==> src/rtl/dmem_ctrl.sv <==
// Data-memory controller between the core's data port and a single-port
// synchronous SRAM. One access at a time: IDLE issues the SRAM strobe,
// RD_WAIT/WR_WAIT count out the SRAM latency, and DONE releases the core
// for exactly one cycle.
//
// Core handshake: a request (p_MemRead or any p_MemWrite bit) is "valid"
// while held high. It is accepted in IDLE in the same cycle it appears,
// and p_MemWait is high from that cycle until the access completes. The
// DONE cycle, where p_MemWait is low, is the "ready": the core advances
// on the edge that ends DONE. A request seen during DONE is ignored and
// is serviced from IDLE on the following cycle.
module dmem_ctrl #(
    parameter int WIDTH     = 64,
    parameter int ADDR_BITS = 12,
    parameter int RD_LAT    = 2,
    parameter int WR_LAT    = 1
) (
    input  logic                 p_clk,
    input  logic                 p_rst_l,
    input  logic [WIDTH-1:0]     p_MemAddress,
    input  logic                 p_MemRead,
    input  logic [3:0]           p_MemWrite,
    input  logic [WIDTH-1:0]     p_MemDataOut,
    output logic [WIDTH-1:0]     p_MemDataIn,
    output logic                 p_MemWait,
    output logic                 sram_en,
    output logic [3:0]           sram_we,
    output logic [ADDR_BITS-1:0] sram_addr,
    output logic [WIDTH-1:0]     sram_wdata,
    input  logic [WIDTH-1:0]     sram_rdata,
    output logic                 p_err_addr,
    output logic                 p_err_rw,
    output logic [1:0]           dbg_state
);

    typedef enum logic [1:0] {
        IDLE    = 2'd0,
        RD_WAIT = 2'd1,
        WR_WAIT = 2'd2,
        DONE    = 2'd3
    } state_t;

    // Counter preloads: the issue cycle itself is one cycle of latency.
    localparam logic [2:0] RD_CNT = 3'(RD_LAT - 1);
    localparam logic [2:0] WR_CNT = 3'(WR_LAT - 1);

    state_t     state;
    logic [2:0] cnt;

    logic req;
    logic is_wr;
    logic addr_hi;
    logic issue;

    assign req     = p_MemRead | (|p_MemWrite);
    // Any write lane wins over a simultaneous read.
    assign is_wr   = |p_MemWrite;
    // Byte address bits above the SRAM word index must be zero.
    assign addr_hi = (p_MemAddress >> (ADDR_BITS + 3)) != '0;
    // Gated by reset so nothing reaches the SRAM while reset is held.
    assign issue   = p_rst_l && (state == IDLE) && req;

    assign dbg_state = state;

    // Stall the core from the accepting cycle through the last wait cycle.
    assign p_MemWait = p_rst_l && (issue || (state == RD_WAIT) || (state == WR_WAIT));

    // SRAM command: driven straight from the core inputs in the issue cycle, quiet otherwise.
    always_comb begin
        sram_en    = issue;
        sram_we    = 4'h0;
        sram_addr  = '0;
        sram_wdata = '0;
        if (issue) begin
            sram_we    = p_MemWrite;
            sram_addr  = p_MemAddress[ADDR_BITS+2:3];
            sram_wdata = p_MemDataOut;
        end
    end

    // Access sequencing, load-data capture and sticky error flags.
    always_ff @(posedge p_clk) begin
        if (!p_rst_l) begin
            state       <= IDLE;
            cnt         <= 3'd0;
            p_MemDataIn <= '0;
            p_err_addr  <= 1'b0;
            p_err_rw    <= 1'b0;
        end else begin
            case (state)
                IDLE: begin
                    if (req) begin
                        if (is_wr) begin
                            state <= WR_WAIT;
                            cnt   <= WR_CNT;
                        end else begin
                            state <= RD_WAIT;
                            cnt   <= RD_CNT;
                        end
                        if (p_MemRead && is_wr) p_err_rw <= 1'b1;
                        if (addr_hi) p_err_addr <= 1'b1;
                    end
                end
                RD_WAIT: begin
                    if (cnt == 3'd0) begin
                        p_MemDataIn <= sram_rdata;
                        state       <= DONE;
                    end else begin
                        cnt <= cnt - 3'd1;
                    end
                end
                WR_WAIT: begin
                    if (cnt == 3'd0) begin
                        state <= DONE;
                    end else begin
                        cnt <= cnt - 3'd1;
                    end
                end
                DONE: begin
                    state <= IDLE;
                end
                default: begin
                    state <= IDLE;
                end
            endcase
        end
    end

endmodule

==> config.mk <==
export PLATFORM = asap7
export DESIGN_NAME = dmem_ctrl
export DESIGN_NICKNAME = d
export VERILOG_FILES = /design/src/rtl/dmem_ctrl.sv
export SDC_FILE = /design/constraint.sdc
export NUM_CORES = 1
export LEC_CHECK = 0
export CORE_MARGIN = 1
export CORE_UTILIZATION = 50
export CORNER = TC
export CTS_BUF_LIST = BUFx16f_ASAP7_75t_R
export DETAILED_ROUTE_END_ITERATION = 8
export DONT_BUFFER_PORTS = 1
export GPL_TIMING_DRIVEN = 1
export PLACE_DENSITY_LB_ADDON = 0.15
export SYNTH_ARGS = -nofsm -noshare
export SYNTH_HDL_FRONTEND = slang
export SYNTH_SLANG_ARGS = --single-unit
==> constraint.sdc <==
# times in ps, capacitances in fF
create_clock -name p_clk -period 280 [get_ports p_clk]
set_clock_uncertainty 10 [all_clocks]
set_input_delay 14 -clock p_clk [delete_from_list [all_inputs] [get_ports p_clk]]
set_output_delay 14 -clock p_clk [all_outputs]
set_load 10 [all_outputs]
Word-level counts from Yosys, hierarchy flattened
Index checks and enable logic that the tools add are counted.
{ "op_classes": {"add_sub_neg": 1, "eq_ne": 6, "mux": 11, "bitwise_logic": 1, "reduce_logical": 17} }
{ "ops": {"columns": ["cell", "n"], "rows": [
  ["$mux W64", 1],
  ["$reduce_bool A64 Y1", 1],
  ["$mux W12", 1],
  ["$reduce_and A3 Y1", 3],
  ["$mux W2", 3],
  ["$mux W3", 2],
  ["$pmux W2 S3", 1],
  ["$pmux W3 S2", 1],
  ["$eq A2 B2 Y1 const B", 2],
  ["$logic_and A1 B1 Y1", 4],
  ["$mux W4", 1],
  ["$ne A2 B2 Y1 const B", 2],
  ["$reduce_and A2 Y1", 2],
  ["$reduce_or A4 Y1", 1],
  ["$logic_not A3 Y1", 1],
  ["$sub A3 B1 Y3 const B", 1],
  ["$eq A2 B1 Y1 const B", 1],
  ["$logic_not A2 Y1", 1],
  ["$logic_or A1 B1 Y1", 2],
  ["$ne A2 B1 Y1 const B", 1],
  ["$reduce_bool A2 Y1", 1],
  ["$reduce_or A2 Y1", 1],
  ["$mux W1", 1],
  ["$or A1 B1 Y1", 1]
]} }
{ "word_totals": {"reg_bits": 71, "out_inout_bits": 150} }

Depth between registers and ports, before layout
Gate-level depths: netlist of run 1.
{ "depth": {"ltp_word": 6, "mapped_depth": 7} }

Worst setup path before layout of run 1
No wires, ideal clock.
{ "synth_path": {"path_type": "register to output", "from": "reg state[0], in the netlist dbg_state[0]", "to": "out sram_addr[10]", "t_arrival_ps": 250.0, "t_required_ps": 256.0, "setup_slack_ps": 6.0, "path_stages_with_launch": 7, "cell_sequence": "DFFHQNx1 -> BUFx3 -> AND2x4 -> OAI21x1 -> NOR2x1 -> BUFx2 -> AND2x2"} }
{ "synth_via": {"elab_chain_cells": 4} }
{ "synth_lines": {"columns": ["element", "line_no", "text"], "rows": [
  ["start, declared", "47", "state_t state;"],
  ["start signal, assigned", "84", "state <= IDLE;"],
  ["start signal, assigned", "94", "state <= WR_WAIT;"],
  ["start signal, assigned", "97", "state <= RD_WAIT;"],
  ["$logic_not A2 Y1", "61", "assign issue = p_rst_l && (state == IDLE) && req;"],
  ["$logic_and A1 B1 Y1 (2 in series)", "61", null],
  ["via sram_en", "26", "output logic sram_en,"],
  ["$mux W12", "74", "if (issue) begin"],
  ["end, declared", "28", "output logic [ADDR_BITS-1:0] sram_addr,"]
]} }
The timed path passes the listed nets, and every way through them passes these cells.

Worst setup path after layout of run 1
{ "layout_path": {"from": "reg state[1], in the netlist dbg_state[1]", "to": "reg p_MemDataIn[30]"} }
{ "layout_via": {"elab_chain_cells": 2} }
{ "layout_lines": {"columns": ["element", "line_no", "text"], "rows": [
  ["$eq A2 B1 Y1", "90", "case (state)"],
  ["$reduce_and A2 Y1 (no line)", null, null],
  ["end signal, assigned", "106", "p_MemDataIn <= sram_rdata;"],
  ["end, declared", "24", "output logic [WIDTH-1:0] p_MemDataIn,"]
]} }
Every way passes these cells.
A chain may end at the register's enable or synchronous reset.

==> summary.md, run 1 <==
| Metric | Value |
|---|---|
| WP depth | 6 |
| # DRC | 0 |
| Vias per Instance | between 6 and 7 |
| Startpoint types | register |
| Slowest CP cell | OR5x2 |
| Post-layout min period | 289 ps |
| Slew @ Worst Pin | between 150 and 200 ps |
| Final wirelength | about 1600 um |
| GRT busiest layer | M2 |
| Synth warnings | 1 |
| Leakage Power | about 77 nW |
| Placed cells | 492 |
| Max Slew Vio Count | 0 |
| Detailed-route via count | 4594 |
| Setup WS post-layout | -8.84 ps |
| Critical Path RT | between 300 and 400 ps |
| RR Startpoint | dbg_state[1] |
| Clock Tree Buf Depth | 2 |
| Core area | roughly 100 um^2 |
| Hold Vio Cnt, Final | 0 |
| Root cell of the clock tree | BUFx16f |
| Vias in the first global route | 4553 |
| Sequential area share after synthesis | 0.389 |
| Power Density | between 15000 and 20000 nW/um^2 |
| Avg WL per Cell | roughly 2.5 um |
| # H-tree levels | 3 |
| First-pass detailed-route iteration total | 4 |
| RSZ-0062 raised after global routing | true |
| Global-route M4 utilization | 0.103 |
| Status | finished with violations |
| Post-route cell area | 74.1 um^2 |
| Crit path cell chain | BUFx3 -> INVx6 -> OR5x2 -> BUFx12f -> NAND2x1 -> OA211x2 |
| Count of cell types in the netlist | 27 |
| Starting density of the core | 0.519 |
| CP bufs+invs | 3 |
| Area delta synth->final | 39.1% |
| Area of the mapped netlist | ~53 um^2 |
| Nets@finish | ~780 |
| Dpl cell area | between 50 and 60 um^2 |
| Vert. Die Dim | 12.3 um |
| Finished Layout Cells | around 660 |
| Worst Path Max Fanout | 57 |
| WS Path Type | reg -> reg |
| ANT nets after route | 0 |
| Critical Path Source | dbg_state[1] |
| GP Congestion | slightly below 0.6 |
| Worst-path clk slew | approximately 10 ps |
| Syn nets | approximately 630 |
| Maximum clock rate | between 3 and 4 GHz |
| Setup violators final | 62 |
| Die X | approximately 12 um |
| Worst Hold Class | in -> reg |
| Share of layout cells above drive strength 1 | 0.569 |
| Sink Count | about 70 |
| Share of the synthesized area in the top cell type | 0.389 |
| Final Cycle Share | 1.03 |
| Peak VDD IR | approximately 7.6 mV |
| Port bufs | 0 |
| Largest net degree at the start of global routing | 60 |
| Fill cell count | ~470 |
| GRT Util Overall | 0.118 |
| Die area | 152 um^2 |
| M3 GRT Util | 0.206 |
| Register bit total from synthesis | 71 |
| Slack of the worst reg-to-reg path | -9 ps |
| Cts bufs inserted | 9 |
| CTS tree | done |
| Max_cap viols | 0 |
| Total grt overflow | 0 |
| Skew-Pair Late Insertion Delay | 47 ps |
| Worst slew margin | 0.441 |
| Failing checks | setup timing |
| Syn Inst Count | 433 |
| Worst Setup EP | p_MemDataIn[30] |
| Inserted Diodes | 0 |
| DP HPWL | 1110 um |
| DRT iter0 DRCs | between 90 and 100 |
| Reg2reg end | p_MemDataIn[30] |
| First-pass GRT wire length | about 2300 um |
| Synth top area cells | DFFHQNx1 (39%), OA211x2 (14%), AND2x2 (13%), NAND2x1 (11%), INVx1 (6.0%) |
| M2 Use GR | 0.220 |
| Reg2Reg Depth | 6 |
| Top delay family on crit path | simple AND/OR/NAND/NOR gates |
| Leading area contributor after synthesis | DFFHQNx1 |
| Cell Rows | 37 |
| Ports | around 350 |
| Syn avg cell area | around 0.12 um^2 |
| Crit path DAT | roughly 310 ps |
| Critical Path Max Stage Delay | just under 70 ps |
| Critical path capture point type | register |
-- cells in the mapped netlist (all sizes together) --
master	n
AND2	79
INV	74
DFFHQN	71
NAND2	67
OA211	64
BUF	32
OR4	12
AND3	8
OR5	5
AND4	4
NOR2	3
OAI21	3
AO21	2
AOI211	2
AO221	1
AO32	1
AOI21	1
OA21	1
OA22	1
OR3	1
XNOR2	1
-- cell families after synthesis --
logic type                synth area share
and+or+nand+nor                      0.303
AOI/OAI and AO/OA                    0.168
buffers and inverters                0.137
DFF                                  0.389
xor gates and xnor gates           0.00301
-- layout by cell type (no fill, tap or decap), types with 2 or more instances in the layout --
cell / Yosys / layout
AND2x2: 78 / 2
AND2x4: 1 / 77
AND3x1: 8 / 8
AND4x1: 4 / 4
AO21x1: 2 / 2
AOI211x1: 2 / 2
BUFx12f: 6 / 9
BUFx16f: 0 / 10
BUFx2: 14 / 137
BUFx3: 6 / 16
BUFx6f: 6 / 4
DFFHQNx1: 71 / 71
INVx1: 73 / 75
INVx2: 0 / 3
INVx3: 0 / 2
NAND2x1: 67 / 65
NAND2x2: 0 / 2
NOR2x1: 3 / 2
OA211x2: 64 / 64
OAI21x1: 3 / 3
OR4x1: 12 / 12
OR5x1: 4 / 4
-- timing repair --
| item | CTS | global route |
|---|---|---|
| hold endpoints to repair | 71 | 42 |
| setup endpoints to repair | 81 | 91 |
| pin swaps | 65 | 16 |
| gates resized for setup | 95 | 15 |
| hold buffers | 105 | 32 |
| setup buffers | 7 | 1 |
| cloned | 4 | 2 |
-- metal layers --
layer  wire (um)  share of wire
M2           480           0.30
M3           678           0.42
M4           294           0.18
M5           167           0.10
M6             0              0
M7             0              0
-- per-stage QoR --
step	setup WS (ps)	power (mW)	util	setup TNS (ps)	hold slack, ps
3_5_place_dp	9.46	0.777	0.520	0	15.9
3_3_place_gp	10.3	0.776	0.520	0	16.0
6_report	-8.84	1.23	0.723	-225	1.56
4_1_cts	-2.24	1.21	0.689	-44.8	-9.79
2_1_floorplan	6.05	0.776	-	0	14.8
5_1_grt	-14.2	1.25	0.723	-881	2.71
-- tightest hold or removal path: cells and delay by family --
family | cells | cell delay, ps
AND/OR/NAND/NOR | 2 | 24
AO/OA/AOI/OAI | 1 | 18
-- area by class of cell --
| type | count | area (um^2) | share of cell area |
|---|---|---|---|
| multi-input combinational | 256 | 29.8 | 0.403 |
| sequential | 71 | 20.7 | 0.280 |
| timing repair buffer | 168 | 14.8 | 0.199 |
| inverter | 74 | 3.31 | 0.0447 |
| clock buffer | 9 | 2.89 | 0.0390 |
| tap | 74 | 2.16 | 0.0291 |
| clock inverter | 7 | 0.408 | 0.00551 |
-- how the worst min path moves through the flow --
stage	startpoint	endpoint	depth (start not counted)
3_5_place_dp	p_rst_l	cnt[0]	1
4_1_cts	sram_rdata[56]	p_MemDataIn[56]	2
2_1_floorplan	p_rst_l	dbg_state[1]	2
5_1_grt	p_MemAddress[41]	p_err_addr	3
6_report	p_MemAddress[41]	p_err_addr	3
3_3_place_gp	p_rst_l	cnt[0]	1
-- where the power goes --
| group | switching (mW) | internal [mW] | total, mW |
|---|---|---|---|
| Sequential | 0.0228 | 0.360 | 0.383 |
| Combinational | 0.322 | 0.166 | 0.488 |
| Clock | 0.129 | 0.226 | 0.355 |
-- sequential cells by signal (all words and copies together), names as in the netlist --
signal,flops
p_MemDataIn,64
cnt,3
dbg_state,2
p_err_addr,1
p_err_rw,1
No activity file was read; power rests on OpenSTA's default activity.
==> inputs of run 2 (changes only) <==
BUFFER_PORTS_ARGS = -buffer_cell BUFx2_ASAP7_75t_R   (was unset)
CORE_UTILIZATION = 41   (was 50)
DONT_BUFFER_PORTS = unset   (was 1)
==> summary.md, run 2 (synthesis gave the netlist of run 1 again) <==
| Metric | Value |
|---|---|
| Cts bufs inserted | 9 |
| M3 wire length | about 840 um |
| First-pass detailed-route iteration total | 3 |
| Vert. Die Dim | about 13 um |
| Maximum clock rate | 3.45 GHz |
| Ports | 349 |
| Fill cell count | between 500 and 600 |
| Worst slack, placed | -1.41 ps |
| Inserted Diodes | 0 |
| # H-tree levels | 3 |
| Core area | 126 um^2 |
| WS Path Type | reg -> reg |
| Root cell of the clock tree | BUFx16f |
| Final Cycle Share | 1.04 |
| Sink Count | between 70 and 80 |
| M4 wire length | roughly 360 um |
| Largest register FFs | 64 |
| Die area | 179 um^2 |
| Vias per Instance | approximately 6.2 |
| ANT nets after route | 0 |
| Startpoint types | register |
| Cell Rows | 41 |
| Sequential cell area | ~21 um^2 |
| RSZ-0062 raised after global routing | true |
| Critical Path Source | dbg_state[1] |
| Critical path capture point type | register |
| GP Congestion | approximately 0.69 |
| Final wirelength | 2030 um |
| Footprint of the multi-input gates | around 26 um^2 |
| Avg WL per Cell | around 2.2 um |
| Max Slew Vio Count | 0 |
| DP HPWL | roughly 1500 um |
| Power Density | between 10000 and 15000 nW/um^2 |
| Max_cap viols | 0 |
| Largest Register | p_MemDataIn |
| Largest net degree at the start of global routing | 75 |
| DRT iter0 DRCs | 148 |
| Dpl cell area | 78.4 um^2 |
| Nets@finish | 1046 |
| Share of layout cells above drive strength 1 | 0.705 |
| Hold Vio Cnt, Final | 0 |
| Vias in the first global route | between 5000 and 6000 |
| Leakage Power | between 100 and 150 nW |
| Worst Path Max Fanout | 16 |
| Area delta synth->final | 78.1% |
| Worst slew margin | 0.668 |
| Post-route cell area | roughly 95 um^2 |
| Die X | 13.4 um |
| Status | finished with violations |
| Crit path DAT | about 310 ps |
| Commonest non-fill, non-tap cell in the layout | BUFx2 |
| # DRC | 0 |
| Worst Hold Class | in -> reg |
| Post-layout min period | roughly 290 ps |
| Hold wc startpoint | sram_rdata[60] |
| Worst-path clk slew | 11 ps |
| Setup WS post-layout | -9.97 ps |
| CTS tree | done |
| Clock Tree Buf Depth | 2 |
| Most frequent cells in the layout | BUFx2 (335), BUFx6f (80), INVx1 (73), AND2x2 (70), DFFHQNx1 (70) |
| M2 WL | 619 um |
| Failing checks | setup timing |
| First-pass GRT wire length | slightly below 3000 um |
| Final setup TNS | -527 ps |
| Port bufs | 345 |
| Starting density of the core | 0.424 |
| Peak VDD IR | approximately 4.6 mV |
| RR Startpoint | dbg_state[1] |
| Total grt overflow | 0 |
| Setup violators final | 104 |
| Skew-Pair Late Insertion Delay | between 40 and 50 ps |
| Critical Path RT | just over 300 ps |
| Detailed-route via count | slightly below 6000 |
| GRT Util Overall | 0.129 |
| Slew @ Worst Pin | between 100 and 150 ps |
## run 2: changes by cell type in the layout (fill, tap and decap cells not counted), moves of 2 or more
cell     before  now
BUFx12f       9    6
AND2x4       77    9
BUFx2       137  335
AND2x2        2   70
INVx1        75   73
NAND2x2       2    0
NAND2x1      65   67
BUFx3        16   12
BUFx6f        4   80
## run 2: metrics by stage
| step | instances | utilization | power, mW | hold slack (ps) |
|---|---|---|---|---|
| final | 934 | 0.755 | 1.34 | 6.18 |
| after CTS | 928 | 0.737 | 1.33 | 4.96 |
| after global placement | 842 | 0.625 | 0.882 | 38.1 |
| after global routing | 934 | 0.755 | 1.37 | 4.39 |
| after floorplan | 433 | - | 0.776 | 14.8 |
| after detailed placement | 842 | 0.625 | 0.885 | 38.1 |
## run 2: area by class of cell
cell class	count	share of cell area
timing repair buffer	435	0.412
multi-input combinational	256	0.272
sequential	71	0.218
inverter	74	0.0349
clock buffer	10	0.0338
tap	82	0.0252
clock inverter	6	0.00431
## run 2: final timing paths
| kind | to | slack [ps] | cells after the start |
|---|---|---|---|
| setup / recovery | p_MemDataIn[6] | -10 | 7 |
| hold / removal | p_MemDataIn[60] | 6 | 3 |
| setup reg to reg | p_MemDataIn[6] | -10 | 7 |
| hold reg to reg | p_err_rw | 59 | 2 |
## run 2: routing by layer
layer  track usage  share of wire  vias up
M7               0              0        -
M6               0              0        0
M5          0.0778           0.11        0
M4          0.0907           0.18      222
M3           0.223           0.41      586
M2           0.251           0.30     2795
M1               -              -     2227
## run 2: what timing repair did
action	4_1_cts	5_1_grt
setup buffers	2	4
gates cloned	2	2
endpoints found under the setup margin	77	139
endpoints found under the hold margin	67	0
pin swaps	0	1
gates resized for setup	218	39
hold buffers	66	0
## run 2: report_power, final
| part | internal, mW | switching (mW) |
|---|---|---|
| sequential | 0.360 | 0.0223 |
| combinational | 0.232 | 0.342 |
| clock | 0.251 | 0.135 |
| total | 0.843 | 0.499 |
## run 2: worst max-delay path: stages (launching register included)
cell	delay [ps]
DFFHQNx2	58
BUFx3	26
INVx6	8
OR5x2	76
BUFx6f	30
BUFx12f	21
NAND2x1	13
OA211x2	28
==> inputs of run 3 (changes only) <==
RECOVER_POWER = 25   (was unset)
==> summary.md, run 3 (synthesis gave the netlist of run 1 again) <==
| Metric | Value |
|---|---|
| Status | finished with violations |
| Failing checks | setup timing |
| CP bufs+invs | 4 |
| Starting density of the core | 0.424 |
| Vert. Die Dim | around 13 um |
| Commonest non-fill, non-tap cell in the layout | BUFx2 |
| WS Path Type | reg -> reg |
| Avg WL per Cell | ~2.2 um |
| Core area | around 130 um^2 |
| Hold Path End | p_MemDataIn[60] |
| Largest Register | p_MemDataIn |
| Reg2Reg Depth | 7 |
| Worst-path clk slew | about 11 ps |
| Startpoint types | register |
| Hold Vio Cnt, Final | 0 |
| Worst slack, placed | -1.41 ps |
| Hold wc startpoint | sram_rdata[60] |
| # H-tree levels | 3 |
| Critical path capture point type | register |
| Skew-Pair Late Insertion Delay | a little under 50 ps |
| Worst Hold Class | in -> reg |
| Die X | approximately 13 um |
| Max Slew Vio Count | 0 |
| Ports | around 350 |
| RSZ-0062 raised after global routing | true |
| Inserted Diodes | 0 |
| Port bufs | between 300 and 400 |
| Reg2reg end | p_MemDataIn[6] |
| Largest net degree at the start of global routing | 75 |
| Maximum clock rate | 3.45 GHz |
| Cts bufs inserted | 9 |
| Nets@finish | ~1000 |
| Worst Path Max Fanout | 16 |
| Crit path DAT | ~310 ps |
| Root cell of the clock tree | BUFx16f |
| Area delta synth->final | 78.1% |
| Worst Hold Path Cells | 3 |
| GP Congestion | between 0.6 and 0.7 |
| First-pass GRT wire length | roughly 2900 um |
| Max_cap viols | 0 |
| DRT iter0 DRCs | roughly 150 |
| ANT nets after route | 0 |
| Total grt overflow | 0 |
| Share of layout cells above drive strength 1 | 0.705 |
| Power Density | about 14000 nW/um^2 |
| Sink Count | a little over 70 |
| Detailed-route via count | ~5800 |
| Worst slew margin | 0.667 |
| GRT Util Overall | 0.129 |
| First-pass detailed-route iteration total | 3 |
| Crit path cell chain | BUFx3 -> INVx6 -> OR5x2 -> BUFx6f -> BUFx12f -> NAND2x1 -> OA211x2 |
| # DRC | 0 |
| Slew @ Worst Pin | 106 ps |
| Setup WS post-layout | -9.97 ps |
| Final wirelength | ~2000 um |
| Post-layout min period | approximately 290 ps |
| Slowest CP cell | OR5x2 |
| Vias per Instance | around 6.2 |
| Final setup TNS | -515 ps |
| Slack of the worst reg-to-reg path | -10 ps |
| Critical Path RT | a little over 300 ps |
| Vias in the first global route | ~5800 |
| M2 WL | ~600 um |
| DP HPWL | roughly 1500 um |
| Die area | between 150 and 200 um^2 |
| Largest register FFs | 64 |
| Critical Path Max Stage Delay | roughly 76 ps |
| Top delay family on crit path | simple AND/OR/NAND/NOR gates |
| Most frequent cells in the layout | BUFx2 (336), BUFx6f (80), INVx1 (73), AND2x2 (70), DFFHQNx1 (70) |
| RR Startpoint | dbg_state[1] |
| Peak VDD IR | between 4 and 5 mV |
| Leakage Power | roughly 110 nW |
| Setup violators final | 104 |
| Clock Tree Buf Depth | 2 |
| Final Cycle Share | 1.04 |
| M3 wire length | ~840 um |
| Cell Rows | between 40 and 50 |
| M4 wire length | 359 um |
| CTS tree | done |
-- run 3: per-layer routing --
layer,part of all wire,vias to the layer above,GRT usage
M1,-,2227,-
M7,0,-,0
M4,0.18,222,0.0907
M2,0.30,2795,0.251
M5,0.11,0,0.0778
M3,0.41,588,0.223
M6,0,0,0
-- run 3: worst max-delay path by stage --
stage	endpoint	from	depth (start not counted)	slack, ps
floorplan	sram_addr[10]	dbg_state[0]	6	6
global placement	p_MemDataIn[37]	dbg_state[1]	5	2
detailed placement	p_MemDataIn[38]	dbg_state[1]	5	-1
CTS	sram_wdata[30]	dbg_state[1]	6	-5
global route	p_MemDataIn[57]	dbg_state[1]	6	-14
finish	p_MemDataIn[6]	dbg_state[1]	7	-10
-- run 3: worst min-delay path, cell delays in order --
cell     delay, ps
BUFx2           15
BUFx2           17
OA211x2         30
-- run 3: area by class of cell --
class / instances / area, um^2
Fill cell: 593 / 30.7
Multi-Input combinational cell: 256 / 25.8
Tap cell: 82 / 2.39
Clock inverter: 6 / 0.408
Sequential cell: 71 / 20.7
Timing Repair Buffer: 435 / 39.0
Inverter: 74 / 3.31
Clock buffer: 10 / 3.21
-- run 3: per-stage QoR --
step                      utilization  instance area, um^2  hold slack (ps)  total power, mW  cells
after floorplan                     -                 53.2             14.8            0.776    433
after global placement          0.625                 78.4             38.1            0.882    842
after detailed placement        0.625                 78.4             38.1            0.885    842
after CTS                       0.737                 92.6             4.96             1.33    928
after global routing            0.755                 94.8             4.39             1.37    934
final                           0.755                 94.8             6.18             1.34    934
-- run 3: timing repair --
item                                    in CTS  in global routing
pin swaps                                    0                  1
endpoints found under the hold margin       67                  0
setup buffers                                2                  4
gates resized for setup                    218                 39
endpoints found under the setup margin      77                139
hold buffers                                66                  0
cloned                                       2                  2
-- run 3: where the power goes --
group	leakage [nW]	switching, mW	internal [mW]
Clock	5.53	0.135	0.251
Combinational	86.6	0.342	0.232
Sequential	15.9	0.0223	0.360
Total	108	0.499	0.843
